`src/rtl/de0_nano_rst_seq_if.sv`:
```
// Signal bundle between the reset sequencer and the board/SoC side:
// asynchronous board inputs in, registered SoC resets and last-reset cause out.
interface de0_nano_rst_seq_if;
   logic       pll_locked_i;
   logic       btn_n_i;
   logic       wb_rst_o;
   logic       cpu_rst_o;
   logic [1:0] rst_cause_o;

   modport master (
      input  pll_locked_i,
      input  btn_n_i,
      output wb_rst_o,
      output cpu_rst_o,
      output rst_cause_o
   );

   modport slave (
      output pll_locked_i,
      output btn_n_i,
      input  wb_rst_o,
      input  cpu_rst_o,
      input  rst_cause_o
   );
endinterface

```
`src/rtl/de0_nano_rst_seq.sv`:
```
// DE0-Nano reset sequencer: synchronizes PLL lock, debounces the button, then
// releases the Wishbone reset after a stretch and the CPU reset after a stagger.
module de0_nano_rst_seq #(
   parameter int unsigned SYNC_STAGES     = 2,
   parameter int unsigned DEBOUNCE_CYCLES = 240000,
   parameter int unsigned STRETCH_CYCLES  = 1024,
   parameter int unsigned STAGGER_CYCLES  = 16
) (
   input  logic               wb_clk_i,
   input  logic               rst_n_i,
   de0_nano_rst_seq_if.master rst_bus
);

   localparam int unsigned SEQ_MAX = (STRETCH_CYCLES > STAGGER_CYCLES) ? STRETCH_CYCLES
                                                                       : STAGGER_CYCLES;
   localparam int unsigned SEQ_W   = $clog2(SEQ_MAX + 1);
   localparam int unsigned DB_W    = $clog2(DEBOUNCE_CYCLES + 1);

   localparam logic [SEQ_W-1:0] STRETCH_LAST = SEQ_W'(STRETCH_CYCLES - 1);
   localparam logic [SEQ_W-1:0] STAGGER_LAST = SEQ_W'(STAGGER_CYCLES - 1);
   localparam logic [DB_W-1:0]  DB_LAST      = DB_W'(DEBOUNCE_CYCLES - 1);

   localparam logic [1:0] CAUSE_POR  = 2'b00;
   localparam logic [1:0] CAUSE_BTN  = 2'b01;
   localparam logic [1:0] CAUSE_LOCK = 2'b10;

   typedef enum logic [1:0] {
      WAIT_LOCK,
      STRETCH,
      STAGGER,
      RUN
   } state_t;

   logic [SYNC_STAGES-1:0] lock_sync;
   logic [SYNC_STAGES-1:0] btn_sync;
   logic                   lock_s;
   logic                   btn_s;

   logic                   btn_db;
   logic [DB_W-1:0]        db_cnt;
   logic                   pressed;

   state_t                 state_q;
   state_t                 state_nxt;
   logic [SEQ_W-1:0]       seq_q;
   logic [SEQ_W-1:0]       seq_nxt;
   logic [1:0]             cause_q;
   logic [1:0]             cause_nxt;
   logic                   wb_rst_q;
   logic                   cpu_rst_q;

   // Lock resets to "not locked", button to "released" (pad is active-low).
   always_ff @(posedge wb_clk_i or negedge rst_n_i) begin
      if (!rst_n_i) begin
         lock_sync <= '0;
         btn_sync  <= '1;
      end else begin
         lock_sync <= {lock_sync[SYNC_STAGES-2:0], rst_bus.pll_locked_i};
         btn_sync  <= {btn_sync[SYNC_STAGES-2:0], rst_bus.btn_n_i};
      end
   end

   assign lock_s = lock_sync[SYNC_STAGES-1];
   assign btn_s  = btn_sync[SYNC_STAGES-1];

   always_ff @(posedge wb_clk_i or negedge rst_n_i) begin
      if (!rst_n_i) begin
         btn_db <= 1'b1;
         db_cnt <= '0;
      end else if (btn_s == btn_db) begin
         db_cnt <= '0;
      end else if (db_cnt == DB_LAST) begin
         btn_db <= btn_s;
         db_cnt <= '0;
      end else begin
         db_cnt <= db_cnt + 1'b1;
      end
   end

   assign pressed = ~btn_db;

   always_comb begin
      state_nxt = state_q;
      seq_nxt   = '0;
      cause_nxt = cause_q;

      case (state_q)
         WAIT_LOCK: begin
            if (lock_s && !pressed) state_nxt = STRETCH;
         end
         STRETCH: begin
            if (seq_q == STRETCH_LAST) state_nxt = STAGGER;
            else                       seq_nxt   = seq_q + 1'b1;
         end
         STAGGER: begin
            if (seq_q == STAGGER_LAST) state_nxt = RUN;
            else                       seq_nxt   = seq_q + 1'b1;
         end
         RUN: begin
            state_nxt = RUN;
         end
         default: begin
            state_nxt = WAIT_LOCK;
         end
      endcase

      // Aborts override normal progress; lock loss takes priority over the button.
      if (state_q != WAIT_LOCK) begin
         if (!lock_s) begin
            state_nxt = WAIT_LOCK;
            seq_nxt   = '0;
            cause_nxt = CAUSE_LOCK;
         end else if (pressed) begin
            state_nxt = WAIT_LOCK;
            seq_nxt   = '0;
            cause_nxt = CAUSE_BTN;
         end
      end
   end

   // Resets are registered from the next state so they change on the same edge as the FSM.
   always_ff @(posedge wb_clk_i or negedge rst_n_i) begin
      if (!rst_n_i) begin
         state_q   <= WAIT_LOCK;
         seq_q     <= '0;
         cause_q   <= CAUSE_POR;
         wb_rst_q  <= 1'b1;
         cpu_rst_q <= 1'b1;
      end else begin
         state_q   <= state_nxt;
         seq_q     <= seq_nxt;
         cause_q   <= cause_nxt;
         wb_rst_q  <= (state_nxt == WAIT_LOCK) || (state_nxt == STRETCH);
         cpu_rst_q <= (state_nxt != RUN);
      end
   end

   assign rst_bus.wb_rst_o    = wb_rst_q;
   assign rst_bus.cpu_rst_o   = cpu_rst_q;
   assign rst_bus.rst_cause_o = cause_q;

   cpu_implies_bus_release: assert property (
      @(posedge wb_clk_i) disable iff (!rst_n_i) !cpu_rst_q |-> !wb_rst_q
   );

endmodule

```
`src/flat_wrapper.sv`:
```
// flat-port wrapper written by rule: the top's interface ports become plain ports
module de0_nano_rst_seq_flat 
#(
   parameter int unsigned SYNC_STAGES     = 2,
   parameter int unsigned DEBOUNCE_CYCLES = 240000,
   parameter int unsigned STRETCH_CYCLES  = 1024,
   parameter int unsigned STAGGER_CYCLES  = 16
)
  (wb_clk_i, rst_n_i, rst_bus_pll_locked_i, rst_bus_btn_n_i, rst_bus_wb_rst_o, rst_bus_cpu_rst_o, rst_bus_rst_cause_o);
  de0_nano_rst_seq_if rst_bus_i ();
  input  logic wb_clk_i;
  input  logic rst_n_i;
  input wire logic [$bits(rst_bus_i.pll_locked_i)-1:0] rst_bus_pll_locked_i;
  input wire logic [$bits(rst_bus_i.btn_n_i)-1:0] rst_bus_btn_n_i;
  output wire logic [$bits(rst_bus_i.wb_rst_o)-1:0] rst_bus_wb_rst_o;
  output wire logic [$bits(rst_bus_i.cpu_rst_o)-1:0] rst_bus_cpu_rst_o;
  output wire logic [$bits(rst_bus_i.rst_cause_o)-1:0] rst_bus_rst_cause_o;
  assign rst_bus_i.pll_locked_i = rst_bus_pll_locked_i;
  assign rst_bus_i.btn_n_i = rst_bus_btn_n_i;
  assign rst_bus_wb_rst_o = rst_bus_i.wb_rst_o;
  assign rst_bus_cpu_rst_o = rst_bus_i.cpu_rst_o;
  assign rst_bus_rst_cause_o = rst_bus_i.rst_cause_o;
  de0_nano_rst_seq #(.SYNC_STAGES(SYNC_STAGES), .DEBOUNCE_CYCLES(DEBOUNCE_CYCLES), .STRETCH_CYCLES(STRETCH_CYCLES), .STAGGER_CYCLES(STAGGER_CYCLES)) u_core (.wb_clk_i(wb_clk_i), .rst_n_i(rst_n_i), .rst_bus(rst_bus_i));
endmodule
```
`config.mk`:
```
export PLATFORM = asap7
export DESIGN_NAME = de0_nano_rst_seq_flat
export DESIGN_NICKNAME = d
export VERILOG_FILES = /design/src/rtl/de0_nano_rst_seq_if.sv /design/src/rtl/de0_nano_rst_seq.sv /design/src/flat_wrapper.sv
export SDC_FILE = /design/constraint.sdc
export NUM_CORES = 1
export LEC_CHECK = 0
export ABC_AREA = 1
export ABC_CLOCK_PERIOD_IN_PS = 460
export BUFFER_PORTS_ARGS = -buffer_cell BUFx2_ASAP7_75t_R
export CORE_MARGIN = 1
export CORE_UTILIZATION = 40
export CORNER = BC
export DETAILED_ROUTE_END_ITERATION = 8
export PLACE_DENSITY = 0.6
export SLEW_MARGIN = 30
export SYNTH_ARGS = -nofsm -noshare
export SYNTH_HDL_FRONTEND = slang
export SYNTH_SLANG_ARGS = --single-unit
```
`constraint.sdc`:
```
# times in ps, capacitances in fF
create_clock -name wb_clk_i -period 460 [get_ports wb_clk_i]
set_clock_uncertainty 15 [all_clocks]
set_input_delay 92 -clock wb_clk_i [delete_from_list [all_inputs] [get_ports wb_clk_i]]
set_output_delay 92 -clock wb_clk_i [all_outputs]
set_load 1 [all_outputs]
```
==> impl_results.md, run 1 <==
* Drt total wl at 436 um
* Setup tns final at 0 ps
* Crit path kind: flip-flop to output pin
* CP required at 353 ps
* Clock Power Share at 50.9%
* Crit end category: output pin
* Int Pwr at 126 uW
* Sequential share of power at 43.8%
* P&R area growth vs syn at 15.5%
* Slew Limit Fails at 0
* Crit path setup slack, layout at 241 ps
* Die area at 117 um2
* Via count at 1821
* CTS root buffer: BUFx2
* Max VDD drop at 1.24 mV
* Grt ovf at 0
* Worst skew pair latency at 40 ps
* Main area contributors after synthesis: DFFASRHQNx1 49%, NOR2x1 7.8%, NAND2x1 6.4%, INVx1 5.3%, AND3x1 4.5%
* Setup Fix Bufs, Post-CTS at 0
* M3 wire len at 225 um
* Slew Limit Headroom at 57.5%
* Setup violations, final at 0
* Switching Share at 30.4%
* Final core utilization at 47.5%
* CP startpoint kind: flip-flop
* Synth Warn # at 1
* Initial Util at 41.1%
* Hpwl dp at 321 um
* Min cycle time layout at 219 ps
* Peak Freq at 4.56 GHz
* All-Layer GR Usage at 4.98%
* Total Nets Final at 272
* CTS tree: done
* CTS buffer count at 5
* CTS Hold Buffers Added at 0
* Post-synthesis cell count at 217
* Adder-cell share of the synthesized area at 0%
* Final Wtd Congestion at 0.501
* Top-area cell type share of the netlist area at 48.6%
* Worst-path clk slew at 29 ps
* Leak pwr at 0.0155 uW
* Distinct cell type count after synthesis at 28
* M4 wire length at 25 um
* Share of layout cells above drive strength 1 at 16.0%
* Worst Hold Class: flip-flop to flip-flop
* Drt drc at 0
* Largest net degree at the start of global routing at 41
* Logic pwr share at 5.3%
* Flops & latches, synth at 40
* Synth Area per Inst at 0.144 um2
* Die Y at 10.8 um
* DRT M2 WL at 174 um
* Die width at 10.8 um
* Xor/xnor share of the synthesized area at 5.14%
* Io pins at 8
* Worst EP arrival at 112 ps
* Main synth FF type: DFFASRHQNx1
* CTS sink count at 40
* Port Buf Inserts at 7
* Drt wl/cell at 1.31 um
* Htree depth at 2
* Sequential share of the synthesized area at 48.6%
* Final antenna-violating net count at 0
* Simple-gate share of the synthesized area at 29.4%
* Hold Vio Cnt, Final at 0
* Vias in the first global route at 1729
* Post-route clock period utilization at 47.7%
* Clock Path Buffers at 2
* Antenna diodes at 0
* Starting DRT DRC Count at 36
* Switching power at 54.9 uW
* Initial DRT Pass Iterations at 3
* Compound-cell area share of the yosys netlist at 10.1%
* Post-CTS sizing at 0
* Status: complete, no violations
* Asr flop ratio synth at 100%
* Core Rows at 32
* Setup WS pre-CTS at 266 ps
* Cell Area, Synth at 31.2 um2
* Max-cap violations at 0
* Max Fanout on Critical Path at 2
* Core area at 76.0 um2
* Via-to-Cell Ratio at 5.47
* Synth area leader: DFFASRHQNx1
* First-pass GRT wire length at 773 um
* Worst-margin pin slew at 136 ps
* Cell Pwr Density at 5010 nW/um2
* Largest family of logic cells by synthesized area: simple AND/OR/NAND/NOR gates
* RSZ-0062 raised after global routing: no
==> worst max-delay path: stages, from the launching register on <==
cell	delay (ps)
DFFASRHQNx1	49
INVx1	9
BUFx2	14
==> cell usage after synthesis, types with 2 or more instances <==
cell and count:
AND2x2 2, AND3x1 16, AND4x1 4, AO21x1 10
AOI21x1 8, DFFASRHQNx1 40, INVx1 38, INVx2 3
NAND2x1 23, NAND2x2 3, NAND3x1 6, NOR2x1 28
NOR2x2 2, OA21x2 3, OAI21x1 8, OR4x1 3
XNOR2x2 2, XOR2x2 8
==> registers in the layout, indices dropped and copies added, names as in the netlist <==
name and flops:
u_core.btn_db 1, u_core.btn_sync 2, u_core.db_cnt 18, u_core.lock_sync 2, u_core.rst_bus.cpu_rst_o 1, u_core.rst_bus.rst_cause_o 2, u_core.rst_bus.wb_rst_o 1, u_core.seq_q 11
u_core.state_q 2
==> per-layer routing <==
metal	part of all wire, %	global-route usage [%]	vias to the layer above
M7	0	0	-
M6	0	0	0
M5	2.3	1.60	0
M4	5.7	1.67	12
M3	52	10.4	50
M2	40	10.7	1023
M1	-	-	736
==> power by group through the flow <==
stage	Clock, uW	Combinational, uW	Sequential [uW]
finish	92.0	9.66	79.1
detailed placement	0	9.69	81.8
global route	97.5	10.6	79.3
global placement	0	9.71	81.7
CTS	94.1	9.71	79.2
floorplan	0	6.27	81.6
==> cell type report <==
type	count	area, um2
Clock buffer	7	0.831
Tie cell	40	1.75
Inverter	42	1.94
Tap cell	64	1.87
Multi-Input combinational cell	132	13.9
Timing Repair Buffer	7	0.510
Fill cell	434	40.0
Sequential cell	40	15.2
Clock inverter	1	0.102
==> cells by family after synthesis <==
| logic type | count (synthesis) |
|---|---|
| AND/OR/NAND/NOR | 92 |
| buffers and inverters | 44 |
| flip-flops | 40 |
| AO/OA/AOI/OAI | 30 |
| XOR/XNOR | 10 |
| other | 1 |
==> final timing paths <==
kind | end | cells past startpoint | from | slack [ps]
max | rst_bus_rst_cause_o[0] | 2 | u_core.rst_bus.rst_cause_o[0] | 241
min | u_core.lock_sync[1] | 1 | u_core.lock_sync[0] | 17
max reg2reg | u_core.state_q[0] | 7 | u_core.seq_q[0] | 262
min reg2reg | u_core.lock_sync[1] | 1 | u_core.lock_sync[0] | 17
max in group asynchronous | u_core.rst_bus.wb_rst_o | 1 | rst_n_i | 316
min in group asynchronous | u_core.db_cnt[2] | 1 | rst_n_i | 59
==> cells in the final DEF (no fill, tap or decap), drive strengths merged <==
cell	synthesis	layout
INV	42	43
DFFASRHQN	40	40
TIEHI	1	40
NOR2	30	30
NAND2	26	26
AND3	17	17
BUF	2	14
AO21	11	11
OAI21	8	8
XOR2	8	8
AOI21	8	8
NAND3	6	6
AND4	4	4
OR4	3	3
OA21	3	3
AND2	2	2
XNOR2	2	2
NOR3	2	2
OR2	1	1
OR3	1	1
==> stage by stage <==
step	cell area, um2	total power [uW]	hold slack, ps	cells
2_1_floorplan	32.9	87.9	15.8	256
3_3_place_gp	35.2	91.4	16.4	325
3_5_place_dp	35.2	91.4	16.4	325
4_1_cts	36.1	183	16.9	333
5_1_grt	36.1	187	18.6	333
6_report	36.1	181	16.5	333
No activity file was read; power rests on OpenSTA's default activity.
==> inputs of run 2 (changes only) <==
Settings changed: ABC_CLOCK_PERIOD_IN_PS 460 to 180, PLACE_DENSITY 0.6 to 0.62.
Clock period 460 ps to 180 ps, I/O delays scaled along.
==> run 2 against run 1 <==
Effect of this change:
- the run now ends with negative setup slack unresolved
- via count rose by 13%
- routed wire length rose by 14%
- die area did not move
- core utilization rose by 7.3 points
- flip-flop and latch count did not move
- sequential power rose to 2.6 times the previous value
- final area rose by 15%
- combinational power rose to 3.7 times the previous value
- clock power rose by 120%
- largest power group is now sequential cells
==> impl_results.md, run 2 (same netlist as run 1, synthesis figures left out) <==
* Drt drc at 0
* CP required at 195 ps
* Final antenna-violating net count at 0
* Total Nets Final at 325
* Largest register by flop count: u_core.db_cnt
* Leak pwr at 0.0228 uW
* Die area at 117 um2
* Peak Freq at 5.33 GHz
* Slew Limit Headroom at 80.0%
* Share of layout cells above drive strength 1 at 33.9%
* Min cycle time layout at 187 ps
* Worst Hold Class: primary input to async pin
* Max-cap violations at 0
* Drt total wl at 496 um
* Core Rows at 32
* Clock Path Buffers at 2
* Io pins at 8
* Post-route clock period utilization at 104%
* Top flop regs: u_core.db_cnt: 18 flops, u_core.seq_q: 11 flops
* Hold Vio Cnt, Final at 0
* Port Buf Inserts at 7
* Power Total at 438 uW
* CTS buffer count at 5
* Highest-count cells in the layout ignoring fill and taps: 40 x DFFASRHQNx1, 40 x TIEHIx1, 39 x BUFx3, 37 x INVx1
* Initial Util at 41.1%
* Post-route cell area at 41.7 um2
* Failing checks: negative setup slack
* Die Y at 10.8 um
* Fillers at 420
* Status: finished with violations
* CTS tree: done
* Largest register FFs at 18
* RSZ-0062 raised after global routing: yes
* Max VDD drop at 3.49 mV
* Vias in the first global route at 2022
* Setup violations, final at 17
* Worst EP arrival at 202 ps
* Worst skew pair latency at 41 ps
* Starting DRT DRC Count at 38
* Crit end category: flip-flop
* CTS sink count at 40
* Placed cell areas at 38.4 um2
* Grt ovf at 0
* Initial DRT Pass Iterations at 3
* Antenna diodes at 0
* Via-to-Cell Ratio at 5.35
* Core area at 76.0 um2
* Die width at 10.8 um
* First-pass GRT wire length at 853 um
* Max Fanout on Critical Path at 6
* Crit path kind: flip-flop to flip-flop
* Worst-path clk slew at 29 ps
* Crit path setup slack, layout at -7.45 ps
* Worst hold slack at 10.9 ps
* Cell Pwr Density at 10500 nW/um2
* Via count at 2065
* CP startpoint kind: flip-flop
* Htree depth at 2
* Largest net degree at the start of global routing at 20
* Drt wl/cell at 1.28 um
* All-Layer GR Usage at 5.47%
* Worst-margin pin slew at 64.2 ps
* Final Wtd Congestion at 0.511
* Slew Limit Fails at 0
* CTS root buffer: BUFx2
* Hpwl dp at 368 um
* P&R area growth vs syn at 33.4%
run 2: cell count changes in the layout (fill, tap and decap cells not counted), moves of 2 or more:
cell     change
BUFx6f       +5
NAND2x2      +2
NOR2x2       +8
BUFx3       +39
NOR2x1       -8
NAND2x1      -2
BUFx2        +9
run 2: report_power, final:
| part | leakage (uW) | internal, uW | switching (uW) |
|---|---|---|---|
| registers | 0.00414 | 199 | 2.25 |
| clock network | 0.000560 | 82.3 | 118 |
| logic | 0.0181 | 12.4 | 23.2 |
run 2: repair_timing:
action | 4_1_cts | 5_1_grt
hold endpoints to repair | 10 | 0
setup endpoints to repair | 18 | 25
gates resized for setup | 8 | 6
hold buffers | 9 | 0
pin swaps | 9 | 10
setup buffers | 7 | 2
run 2: area by class of cell:
| type | count | area, um2 | share of cell area, % |
|---|---|---|---|
| timing repair buffer | 60 | 5.31 | 12.7 |
| sequential | 40 | 15.2 | 36.4 |
| clock inverter | 2 | 0.160 | 0.385 |
| multi-input combinational | 132 | 14.9 | 35.7 |
| tap | 64 | 1.87 | 4.48 |
| tie | 40 | 1.75 | 4.20 |
| clock buffer | 6 | 0.598 | 1.43 |
| inverter | 42 | 1.95 | 4.69 |
run 2: path summary, 6_finish.rpt:
check,startpoint,endpoint,slack [ps],depth (start not counted)
max in group asynchronous,rst_n_i,u_core.rst_bus.wb_rst_o,110,4
min reg2reg,u_core.lock_sync[0],u_core.lock_sync[1],13,1
max,u_core.seq_q[0],u_core.seq_q[1],-7,7
max reg2reg,u_core.seq_q[0],u_core.seq_q[1],-7,7
min,rst_n_i,u_core.db_cnt[11],11,4
min in group wb_clk_i,rst_bus_btn_n_i,u_core.btn_sync[0],12,4
run 2: metal layers:
layer	up-vias	track usage (%)	wire, um
M7	-	0	0
M6	0	0	0
M5	0	1.91	10
M4	11	1.17	14
M3	35	11.4	268
M2	1179	12.1	203
M1	840	-	-
run 2: metrics by stage:
stage	utilization [%]	TNS [ps]	setup WS, ps	instances
after floorplan	-	-5.57	-5.25	256
final	54.8	-59.6	-7.45	386
after CTS	53.9	-49.2	-4.48	384
after global placement	50.5	0	0.0284	360
after global routing	54.8	-175	-12.1	386
after detailed placement	50.5	-1.48	-1.20	360
run 2: critical path, stage by stage, from the launching register on:
cell,delay (ps)
DFFASRHQNx1,54
NOR2x2,14
NAND2x2,19
NOR3x2,19
AOI21x1,11
OAI21x1,12
BUFx6f,20
NOR2x1,8
==> inputs of run 3 (changes only) <==
Settings changed: ABC_AREA 1 to unset, ABC_CLOCK_PERIOD_IN_PS 180 to 230, PLACE_DENSITY 0.62 to 0.6.
Clock period 180 ps to 230 ps, I/O delays scaled along.
==> run 3 against run 2 <==
Effect of this change:
- maximum frequency shrank 13%
- sequential share of layout area grew 8.6 points
- largest power group unchanged
- the flow now finishes without violations
- critical endpoint is now u_core.db_cnt[9]
- register-to-register slack improved by 23 ps
- first-iteration DRC count fell by 11%
- global-route usage is 0.53 points lower
==> impl_results.md, run 3 <==
* Largest register FFs at 18
* Max Fanout on Critical Path at 13
* Htree depth at 2
* CP startpoint kind: flip-flop
* Total Nets Final at 236
* Worst EP arrival at 226 ps
* Worst-margin pin slew at 100 ps
* Io pins at 8
* Port Buf Inserts at 7
* Worst-path clk slew at 27 ps
* Sequential share of the synthesized area at 53.4%
* Reg2reg path depth at 5
* Largest register by flop count: u_core.db_cnt
* Crit end category: flip-flop
* Final antenna-violating net count at 0
* Die width at 10.4 um
* CTS sink count at 40
* Post-synthesis cell count at 172
* CTS tree: done
* Largest net degree at the start of global routing at 30
* Status: complete, no violations
* Vias in the first global route at 1614
* Distinct cell type count after synthesis at 30
* Synth Warn # at 1
* Highest-count cells in the layout ignoring fill and taps: 40 x DFFASRHQNx1, 40 x TIEHIx1, 18 x INVx1, 17 x BUFx2, 15 x AND3x1
* Worst R2R Start: u_core.db_cnt[2]
* Top-area cell type share of the netlist area at 53.4%
* Slew Limit Fails at 0
* Synth Area per Inst at 0.165 um2
* Worst Hold Class: primary input to async pin
* Initial DRT Pass Iterations at 3
* Placed cell areas at 32.7 um2
* Asr flop ratio synth at 100%
* Setup violations, final at 0
* Max-cap violations at 0
* Min cycle time layout at 215 ps
* Setup tns final at 0 ps
* Cell with the most instances after synthesis: DFFASRHQNx1
* CTS buffer count at 5
* CTS root buffer: BUFx2
* Antenna diodes at 0
* Final Wtd Congestion at 0.505
* Leak pwr at 0.0148 uW
* All-Layer GR Usage at 4.95%
* Starting DRT DRC Count at 34
* Flops & latches, synth at 40
* Post-route cell area at 33.7 um2
* Drt drc at 0
* Initial Util at 41.9%
* Share of layout cells above drive strength 1 at 28.3%
* Grt ovf at 0
* Die area at 109 um2
* Hpwl dp at 300 um
* Core area at 67.8 um2
* Crit path setup slack, layout at 15.1 ps
* Peak Freq at 4.65 GHz
* Commonest cells post-synth: 40 x DFFASRHQNx1, 18 x INVx1, 15 x AND3x1
* Setup WS pre-CTS at 20.4 ps
* Setup Fix Bufs, Post-CTS at 0
* CP required at 241 ps
* Max VDD drop at 2.92 mV
* Die Y at 10.4 um
* Main area contributors after synthesis: DFFASRHQNx1 53%, OAI21x1 5.3%, XOR2x2 5.1%, AND3x1 4.6%, AND2x2 3.4%
* Worst skew pair latency at 39 ps
* Drt wl/cell at 1.43 um
* Top flop regs: u_core.db_cnt: 18 flops, u_core.seq_q: 11 flops
* Crit path kind: flip-flop to flip-flop
* Via-to-Cell Ratio at 5.85
* Cell Area, Synth at 28.4 um2
* R2r setup slk at 15 ps
* Main synth FF type: DFFASRHQNx1
* Hold Vio Cnt, Final at 0
* Core Rows at 30
* Post-route clock period utilization at 93.5%
* Drt total wl at 419 um
* Cell Pwr Density at 9980 nW/um2
* Synth area leader: DFFASRHQNx1
* Reg-to-Reg End: u_core.db_cnt[9]
* First-pass GRT wire length at 704 um
* Slew Limit Headroom at 68.6%
* P&R area growth vs syn at 18.6%
* Clock Path Buffers at 2
* RSZ-0062 raised after global routing: no
* Via count at 1715
==> run 3: changes by cell type in the layout (fill, tap and decap cells not counted), sizes merged, moves of 10 or more <==
cell and change:
AO21 -11, BUF -40, INV -25, NAND2 -17, NOR2 -29, OR3 +10
==> run 3: metal layers <==
layer | GRT usage (%) | part of all wire [%] | wire, um | up-vias
M1 | - | - | - | 670
M2 | 11.3 | 43 | 182 | 989
M3 | 9.60 | 49 | 207 | 47
M4 | 1.77 | 4.8 | 20 | 9
M5 | 1.54 | 1.9 | 8 | 0
M6 | 0 | 0 | 0 | 0
M7 | 0 | 0 | 0 | -
==> run 3: worst max-delay path by stage <==
stage,depth (start not counted),to,slack (ps),from
after floorplan,4,u_core.seq_q[9],18,u_core.seq_q[1]
after global placement,5,u_core.db_cnt[9],22,u_core.db_cnt[2]
after detailed placement,5,u_core.db_cnt[9],20,u_core.db_cnt[2]
after CTS,5,u_core.db_cnt[9],16,u_core.db_cnt[2]
after global routing,5,u_core.db_cnt[9],10,u_core.db_cnt[2]
final,5,u_core.db_cnt[9],15,u_core.db_cnt[2]
==> run 3: what timing repair did <==
item                      4_1_cts  5_1_grt
hold endpoints to repair        2        0
resized for setup               0        0
hold buffers                    4        0
==> run 3: layout make-up <==
| type | count | area [um2] |
|---|---|---|
| tie | 40 | 1.75 |
| multi-input combinational | 108 | 12.0 |
| fill | 345 | 34.1 |
| clock buffer | 7 | 0.671 |
| inverter | 18 | 0.787 |
| clock inverter | 1 | 0.0729 |
| tap | 60 | 1.75 |
| timing repair buffer | 19 | 1.50 |
| sequential | 40 | 15.2 |
==> run 3: worst max-delay path: stages (launching register included) <==
cell and delay (ps):
DFFASRHQNx1 52, OR5x2 48, OR3x1 23, BUFx3 23, XNOR2x2 25, AND2x2 14
==> run 3: metrics by stage <==
step	cells	total power, uW	utilization (%)	hold slack (ps)
after floorplan	211	178	-	5.21
after global placement	281	187	48.2	16.3
after detailed placement	281	187	48.2	16.6
after CTS	293	341	49.7	4.11
after global routing	293	351	49.7	0.871
final	293	336	49.7	4.20
==> run 3: logic make-up after synthesis <==
group	Yosys count	share of synthesized area, %
XOR/XNOR	11	6.21
AND/OR/NAND/NOR	71	24.6
other	1	0.154
flip-flops	40	53.4
buffers and inverters	23	4.26
AO/OA/AOI/OAI	26	11.4
==> run 3: power by group <==
part	internal, uW	switching, uW	leakage (uW)
clock	66.8	85.9	0.000538
sequential	156	2.22	0.00414
combinational	8.25	16.9	0.0101
